File: src/rtl/sim_monitor.sv
// rtl/sim_monitor.sv - simulation exit/console monitor snooping a write bus
//
// Purpose:
//   Holds the SoC in reset for RST_HOLD cycles, then counts run cycles
//   and watches the bus for an exit-mailbox write (tohost) or a timeout.
//   Once either happens the result flags freeze until rst_n is asserted.
//   Optional console: define SIM_CONSOLE_EN to strobe bytes written to
//   CONSOLE_ADDR out on cons_vld/cons_char.
//
// Ports:
//   clk, rst_n           clock (rising edge), synchronous active-low reset
//   bus_vld/rdy/wr       snooped handshake; a write transfer is all three high
//   bus_addr, bus_wdata  snooped address and write data
//   soc_rst_n            stretched active-low reset to the SoC
//   cons_vld, cons_char  one-cycle console byte strobe and byte
//   done, pass, timeout  sticky completion flags
//   exit_code            bus_wdata[DATA_W-1:1] of the exit write
//   cycle_cnt            number of RUN cycles seen

module sim_monitor #(
  parameter int                ADDR_W         = 32,
  parameter int                DATA_W         = 32,
  parameter logic [ADDR_W-1:0] TOHOST_ADDR    = 32'h8000_1000,
  parameter logic [ADDR_W-1:0] CONSOLE_ADDR   = 32'h8000_2000,
  parameter longint unsigned   TIMEOUT_CYCLES = 1_000_000,
  parameter int                RST_HOLD       = 16
) (
  input  logic              clk,
  input  logic              rst_n,
  input  logic              bus_vld,
  input  logic              bus_rdy,
  input  logic              bus_wr,
  input  logic [ADDR_W-1:0] bus_addr,
  input  logic [DATA_W-1:0] bus_wdata,
  output logic              soc_rst_n,
  output logic              cons_vld,
  output logic [7:0]        cons_char,
  output logic              done,
  output logic              pass,
  output logic              timeout,
  output logic [DATA_W-2:0] exit_code,
  output logic [63:0]       cycle_cnt
);

  localparam int                HOLD_W    = (RST_HOLD > 1) ? $clog2(RST_HOLD) : 1;
  localparam logic [HOLD_W-1:0] HOLD_LAST = HOLD_W'(RST_HOLD - 1);
  localparam logic [63:0]       TO_LAST   = 64'(TIMEOUT_CYCLES - 64'd1);
  localparam bit                TO_EN     = (TIMEOUT_CYCLES != 64'd0);

  typedef enum logic [1:0] {
    S_HOLD = 2'd0,
    S_RUN  = 2'd1,
    S_DONE = 2'd2
  } state_t;

  state_t            state;
  state_t            state_nxt;
  logic [HOLD_W-1:0] hold_cnt;

  logic xfer;
  logic exit_hit;
  logic to_hit;

  assign xfer     = bus_vld & bus_rdy & bus_wr;
  assign exit_hit = xfer && (bus_addr == TOHOST_ADDR) && bus_wdata[0];
  // Only meaningful in RUN; the FSM and datapath qualify it with state.
  assign to_hit   = TO_EN && (cycle_cnt == TO_LAST);

  // Decoded from the state register, so it changes only on clock edges.
  assign soc_rst_n = (state != S_HOLD);

  always_ff @(posedge clk) begin
    if (!rst_n) begin
      state <= S_HOLD;
    end else begin
      state <= state_nxt;
    end
  end

  always_comb begin
    state_nxt = state;
    case (state)
      S_HOLD: if (hold_cnt == HOLD_LAST) state_nxt = S_RUN;
      S_RUN:  if (exit_hit || to_hit) state_nxt = S_DONE;
      S_DONE: state_nxt = S_DONE;
      default: state_nxt = S_HOLD;
    endcase
  end

  always_ff @(posedge clk) begin
    if (!rst_n) begin
      hold_cnt  <= '0;
      done      <= 1'b0;
      pass      <= 1'b0;
      timeout   <= 1'b0;
      exit_code <= '0;
      cycle_cnt <= '0;
    end else begin
      case (state)
        S_HOLD: hold_cnt <= hold_cnt + HOLD_W'(1);
        S_RUN: begin
          // The cycle that ends RUN still counts as a RUN cycle.
          cycle_cnt <= cycle_cnt + 64'd1;
          // Exit write takes priority over a coincident timeout.
          if (exit_hit) begin
            done      <= 1'b1;
            pass      <= (bus_wdata == DATA_W'(1));
            timeout   <= 1'b0;
            exit_code <= bus_wdata[DATA_W-1:1];
          end else if (to_hit) begin
            done      <= 1'b1;
            pass      <= 1'b0;
            timeout   <= 1'b1;
            exit_code <= '0;
          end
        end
        default: ;
      endcase
    end
  end

`ifdef SIM_CONSOLE_EN
  logic cons_hit;
  assign cons_hit = (state == S_RUN) && xfer && (bus_addr == CONSOLE_ADDR);

  always_ff @(posedge clk) begin
    if (!rst_n) begin
      cons_vld  <= 1'b0;
      cons_char <= 8'h00;
    end else begin
      cons_vld <= cons_hit;
      if (cons_hit) cons_char <= bus_wdata[7:0];
    end
  end
`else
  logic unused_console;
  assign unused_console = ^CONSOLE_ADDR;
  assign cons_vld  = 1'b0;
  assign cons_char = 8'h00;
`endif

endmodule

File: config.mk
export PLATFORM = asap7
export DESIGN_NAME = sim_monitor
export DESIGN_NICKNAME = d
export VERILOG_FILES = /design/src/rtl/sim_monitor.sv
export SDC_FILE = /design/constraint.sdc
export NUM_CORES = 1
export LEC_CHECK = 0
export ABC_AREA = 1
export BUFFER_PORTS_ARGS = -buffer_cell BUFx2_ASAP7_75t_R
export CAP_MARGIN = 10
export CORE_MARGIN = 2.5
export CORE_UTILIZATION = 35
export CORNER = BC
export CTS_BUF_LIST = BUFx8_ASAP7_75t_R
export DETAILED_ROUTE_END_ITERATION = 10
export HOLD_SLACK_MARGIN = 15.0
export PLACE_DENSITY_LB_ADDON = 0.2
export SLEW_MARGIN = 10
export SYNTH_ARGS = -nofsm -noshare
export SYNTH_HDL_FRONTEND = slang
export SYNTH_SLANG_ARGS = --single-unit
File: constraint.sdc
# times in ps, capacitances in fF
create_clock -name clk -period 205 [get_ports clk]
set_input_delay 41 -clock clk [delete_from_list [all_inputs] [get_ports clk]]
set_output_delay 41 -clock clk [all_outputs]
set_load 1 [all_outputs]
==> results of run 1 <==
==> layout make-up <==
type / count / area [um^2]
tie: 9 / 0.394
fill: 1628 / 162
clock inverter: 7 / 0.889
multi-input combinational: 617 / 67.9
inverter: 153 / 7.12
timing repair buffer: 360 / 29.6
tap: 128 / 3.73
sequential: 104 / 30.5
clock buffer: 9 / 1.57
==> placed cells by master (no fill, tap or decap), types with 8 or more instances in the layout <==
master,synthesis,routed
BUFx2,31,196
BUFx3,7,147
INVx1,131,129
NOR2x1,115,111
DFFHQNx1,104,91
NAND2x1,75,70
AOI21x1,62,62
OAI21x1,61,61
NAND3x1,58,57
AND3x1,48,48
AND2x2,37,37
AND4x1,32,32
OR4x1,24,24
NOR2x2,20,24
OA21x2,23,23
INVx2,18,20
AO21x1,19,19
BUFx6f,6,17
DFFHQNx2,0,13
NAND2x2,7,12
TIELOx1,1,9
BUFx8,0,9
NOR3x1,8,8
==> flip-flops by register name, summed over array words and instances (netlist names) <==
signal / count
cycle_cnt: 64
done: 1
timeout: 1
exit_code: 31
hold_cnt: 4
state: 2
pass: 1
==> power groups by stage <==
stage | Sequential, mW | Clock (mW) | Combinational, mW
floorplan | 0.793 | 0 | 0.0565
global placement | 0.793 | 0 | 0.0994
detailed placement | 0.793 | 0 | 0.0998
CTS | 0.765 | 0.547 | 0.111
global route | 0.763 | 0.568 | 0.118
finish | 0.765 | 0.539 | 0.113
==> kinds of logic (layout without fill, tap and decap cells) <==
group,Yosys count,in the layout,synth area share
buffers and inverters,206,529,0.110
xor gates and xnor gates,1,1,0.00146
other,1,9,0.000399
AOI/OAI and AO/OA,173,173,0.176
and+or+nand+nor,443,443,0.435
DFF,104,104,0.277
==> through the flow <==
step / power, mW / instances / hold WS [ps] / worst slack [ps]
2_1_floorplan: 0.849 / 936 / 35.2 / 0.556
3_3_place_gp: 0.892 / 1335 / 36.0 / -1.25
3_5_place_dp: 0.893 / 1335 / 36.4 / -2.89
4_1_cts: 1.42 / 1378 / 15.2 / 0.129
5_1_grt: 1.45 / 1387 / 15.7 / -9.45
6_report: 1.42 / 1387 / 17.0 / -2.64
==> per-layer routing <==
| layer | global-route usage | vias up | wire (um) |
|---|---|---|---|
| M2 | 0.160 | 4790 | 1220 |
| M4 | 0.0270 | 106 | 287 |
| M3 | 0.141 | 406 | 1450 |
| M5 | 0.0234 | 0 | 149 |
| M7 | 0 | - | 0 |
| M6 | 0 | 0 | 0 |
| M1 | - | 3641 | - |
==> tightest hold or removal path, cell delays in order <==
cell,delay [ps]
BUFx2,13
NAND3x1,11
AOI21x1,8
==> timing repair <==
action	CTS	global route
pin swaps	1	16
setup buffers	0	7
gates resized for setup	0	22
endpoints found under the hold margin	27	2
hold buffers	27	2
setup endpoints to repair	1	52
==> path summary, 6_finish.rpt <==
path                       from       endpoint  cells after the start
setup reg to reg  cycle_cnt[13]  exit_code[19]                      9
setup / recovery  cycle_cnt[13]  exit_code[19]                      9
hold / removal    bus_wdata[13]  exit_code[12]                      3
hold reg to reg         timeout        timeout                      1
==> reports/qor.txt, run 1 <==
Post-layout minimum cycle time -> 208 ps
Critical path peak fanout -> 13
First drt pass iteration count -> 3
CTS sink cnt -> 104
DRC errors left -> 0
Syn Inst Count -> 928
Initial drt markers -> 131
Post-route clock period utilization -> 1.01
Crit path buf inv count -> 2
CTS root buf -> BUFx8
Initial Util -> 0.360
Share of total power in combinational logic -> 0.080
Largest area contributor in the netlist -> DFFHQNx1
Aggregate global routing overflow -> 0
I/O Pins -> 177
Final Core Density -> 0.466
Max Cap Viol -> 0
Post-synth top cells -> 131 x INVx1, 115 x NOR2x1, 104 x DFFHQNx1, 75 x NAND2x1, 62 x AOI21x1
Core Region -> 304 um^2
Lkg Pwr -> 99.6 nW
Peak supply drop -> 3820 uV
Post-synth ARST share -> 0
Yosys cell types -> 37
Vias in the first global route -> 8,304
Final Hold Viols -> 0
Power Density -> 9990 mW/mm^2
CTS tree -> built
Via count -> 8,943
Final TNS setup -> -18.0 ps
Ys Warns -> 1
GRT Total Usage -> 0.0721
Final Skew -> 4.33 ps
Failing checks -> negative setup slack
Area Growth Syn to Fin -> 29.4%
Yosys top cell area share -> 0.277
Placed Area -> 136 um^2
Flop pwr share -> 0.540
Endpoint type of the worst setup path -> register
ANT nets after route -> 0
Gpl congestion -> 0.577
Worst EP arrival -> 238 ps
CP max stage cell -> DFFHQNx2
Clock power frac -> 0.380
Die width -> 22.7 um
Register bit total from synthesis -> 104
Psw -> 0.373 mW
Synth area leaders -> DFFHQNx1 28%, NOR2x1 9.2%, NAND3x1 8.5%, AOI21x1 6.6%, OAI21x1 6.5%
Worst setup SP type -> register
Worst path cell trace -> BUFx3, NAND3x1, NOR3x2, NAND2x1, NOR2x1, AOI21x1, BUFx6f, OAI21x1, AOI21x1
CP dominant cell by count -> AOI21x1
Synth Cell Area -> 110 um^2
Switch share -> 0.263
Row cnt -> 64
Die height -> 22.7 um
Vias per inst -> 6.45
Status -> complete, but fails checks
CTS Buffer Depth -> 2
# H-tree levels -> 3
Clock slew at reported path FFs -> 17 ps
Final wirelength -> 3110 um
Crit path largest cell delay -> 53 ps
Worst reg-to-reg setup slack -> -3 ps
Avg Inst Size Synth -> 0.118 um^2
Internal -> 1.04 mW
Clock latency on the worst-skew pair -> 45 ps
Fmax -> 4820 MHz
First-pass GRT wire length -> 4630 um
Share of cells above drive strength 1 -> 0.423
Final setup fails -> 13
Post-route design area -> 142 um^2
Slew HR -> 0.637
Worst hold path class -> in2reg
DIE AREA -> 515 um^2
Fin. max-slew vios -> 0
Slew of the pin with the lowest slew margin -> 116 ps
N_diodes -> 0
RSZ-0062 raised after global routing -> yes
CTS Buf Count -> 9
CP top delay family -> simple AND/OR/NAND/NOR gates
Final WS setup -> -2.64 ps
Critical path class -> reg2reg
Synth Flop Type -> DFFHQNx1
IO buf count -> 167
Routed length per instance -> 2.25 um
Cell with the most instances after synthesis -> INVx1
Critical Path RT -> 236 ps
DP HPWL -> 2600 um
Seq/Total Area, Yosys -> 0.277
Largest net degree at the start of global routing -> 52
Final net count -> 1,323
Note: power is estimated with default switching activity, not from simulation.
==> run 2, diff against run 1 <==
--- a/config.mk
+++ b/config.mk
@@ -8,14 +8,12 @@
 export ABC_AREA = 1
 export BUFFER_PORTS_ARGS = -buffer_cell BUFx2_ASAP7_75t_R
 export CAP_MARGIN = 10
-export CORE_MARGIN = 2.5
-export CORE_UTILIZATION = 35
+export CORE_UTILIZATION = 41
 export CORNER = BC
 export CTS_BUF_LIST = BUFx8_ASAP7_75t_R
 export DETAILED_ROUTE_END_ITERATION = 10
 export HOLD_SLACK_MARGIN = 15.0
 export PLACE_DENSITY_LB_ADDON = 0.2
-export SLEW_MARGIN = 10
 export SYNTH_ARGS = -nofsm -noshare
 export SYNTH_HDL_FRONTEND = slang
 export SYNTH_SLANG_ARGS = --single-unit
==> reports/qor.txt, run 2 (synthesis results as in run 1) <==
GRT Total Usage -> 0.0972 (+0.0251)
Most frequent cells in the layout -> 198 x BUFx2, 144 x BUFx3, 129 x INVx1, 114 x NOR2x1, 91 x DFFHQNx1
Post-route clock period utilization -> 1.01 (-0.00114)
Worst reg-to-reg setup slack -> -2 ps (about the same)
Die width -> 18.3 um (-19%)
Vias in the first global route -> 8,489 (+2.2%)
First drt pass iteration count -> 4 (+1)
Die height -> 18.3 um (-19%)
Setup WS pre-CTS -> -1.97 ps (+0.917 ps)
Share of cells above drive strength 1 -> 0.425 (+0.00205)
CP top delay family -> simple AND/OR/NAND/NOR gates
Critical path peak fanout -> 7 (-6)
Post-layout minimum cycle time -> 207 ps (-0.234 ps)
Clock latency on the worst-skew pair -> 46 ps (about the same)
Status -> complete, but fails checks
Reg2Reg Depth -> 10 (+1)
Gpl congestion -> 0.587 (+1.7%)
Vias per inst -> 6.51 (+0.97%)
Worst EP arrival -> 240 ps (about the same)
Final WS setup -> -2.41 ps (+0.234 ps)
First-pass GRT wire length -> 4230 um (-8.7%)
RSZ-0062 raised after global routing -> yes
Top Registers -> cycle_cnt (64), exit_code (31), hold_cnt (4)
Critical path class -> reg2reg
IO buf count -> 167 (unchanged)
Area Growth Syn to Fin -> 31.1%
Largest net degree at the start of global routing -> 37 (-29%)
Initial Util -> 0.415 (+0.0545)
ANT nets after route -> 0 (unchanged)
Final setup fails -> 17 (+4)
Fmax -> 4820 MHz (+0.11%)
DRC errors left -> 0 (unchanged)
FF-to-FF Start -> cycle_cnt[28]
DP HPWL -> 2210 um (-15%)
Initial drt markers -> 145 (+11%)
N_diodes -> 0 (unchanged)
CTS Buf Count -> 9 (unchanged)
Aggregate global routing overflow -> 0 (unchanged)
Critical Path RT -> 237 ps (+2 ps)
DIE AREA -> 337 um^2 (-35%)
Commonest non-fill, non-tap cell in the layout -> BUFx2
Core Region -> 264 um^2 (-13%)
Stages on worst setup path -> 10 (+1)
Routed length per instance -> 1.97 um (-12%)
Crit path buf inv count -> 2 (unchanged)
Critical Path End -> exit_code[28]
Filler cell count -> 1,438 (-12%)
Clock slew at reported path FFs -> 23 ps (+5 ps)
Max Cap Viol -> 0 (unchanged)
Final net count -> 1,324 (+0.076%)
Worst r2r dst -> exit_code[28]
CTS root buf -> BUFx8
Fin. max-slew vios -> 0 (unchanged)
Endpoint type of the worst setup path -> register
CTS tree -> built
Row cnt -> 60 (-6.3%)
Via count -> 8,984 (+0.46%)
Hold Startpoint -> bus_wdata[15]
Hold_ws -> 23.3 ps (+6.34 ps)
Power Density -> 10,300 mW/mm^2 (+3.4%)
Crit path largest cell delay -> 52 ps (about the same)
Final Skew -> 5.24 ps (+0.918 ps)
Worst setup SP type -> register
CTS sink cnt -> 104 (unchanged)
Failing checks -> negative setup slack
Slew of the pin with the lowest slew margin -> 119 ps (+2.74 ps)
Setup crit start -> cycle_cnt[28]
Lkg Pwr -> 103 nW (+3.2%)
Final wirelength -> 2720 um (-13%)
CTS Buffer Depth -> 2 (unchanged)
Worst hold path class -> in2reg
Final Hold Viols -> 0 (unchanged)
Slew HR -> 0.628 (-0.00857)
CP max stage cell -> DFFHQNx1
Top reg by flops -> cycle_cnt
# H-tree levels -> 3 (unchanged)
Worst path cell trace -> AND4x1, NAND2x1, NOR2x1, NAND2x1, NOR2x1, AOI21x1, BUFx6f, BUFx24, OAI21x1, AOI21x1
Peak supply drop -> 3950 uV (+3.5%)
Max reg flops -> 64 (unchanged)
I/O Pins -> 177 (unchanged)
-- run 2: cell types whose count changed in the layout (fill, tap and decap cells not counted), sizes merged --
cell / previous run / this run
CKINVDC: 1 / 6
INV: 159 / 154
BUF: 369 / 370
-- run 2: what timing repair did --
item                                    4_1_cts  5_1_grt
gates cloned                                  2        0
endpoints found under the setup margin       26       48
setup buffers                                 9        7
hold endpoints to repair                     31        0
gates resized for setup                       4       18
pin swaps                                     3       16
hold buffers                                 31        0
-- run 2: layer usage --
layer  global-route usage  vias to the layer above  wire, um
M1                      -                     3643         -
M2                  0.230                     4785      1110
M3                  0.193                      440      1300
M4                 0.0225                      116       214
M5                 0.0293                        0        99
M6                      0                        0         0
M7                      0                        -         0
-- run 2: worst min-delay path by stage --
stage | slack (ps) | to | cells after the start
after global routing | 22 | exit_code[14] | 4
after detailed placement | 36 | timeout | 1
after global placement | 36 | done | 1
after floorplan | 35 | timeout | 1
after CTS | 24 | exit_code[7] | 4
final | 23 | exit_code[14] | 4
-- run 2: power by group --
part | internal (mW) | switching (mW)
combinational | 0.0533 | 0.0581
sequential | 0.762 | 0.000865
clock | 0.246 | 0.362
total | 1.06 | 0.421
-- run 2: per-stage QoR --
step	area [um^2]	cells	setup TNS, ps	power (mW)	util
4_1_cts	142	1373	0	1.49	0.539
6_report	144	1380	-24.2	1.48	0.543
3_5_place_dp	135	1315	-4.41	0.891	0.510
5_1_grt	144	1380	-180	1.51	0.543
2_1_floorplan	110	936	0	0.849	-
3_3_place_gp	135	1315	-1.67	0.891	0.510
-- run 2: tightest hold or removal path: stages --
cell     delay (ps)
BUFx2            10
BUFx2            14
NAND3x1          11
AOI21x1           7
-- run 2: layout make-up --
cell class	count	area (um^2)	share of cell area
Sequential cell	104	30.5	0.213
Clock buffer	9	1.57	0.0110
Timing Repair Buffer	361	30.4	0.212
Inverter	153	7.10	0.0495
Tap cell	120	3.50	0.0244
Tie cell	9	0.394	0.00274
Clock inverter	7	2.22	0.0154
Multi-Input combinational cell	617	67.8	0.472
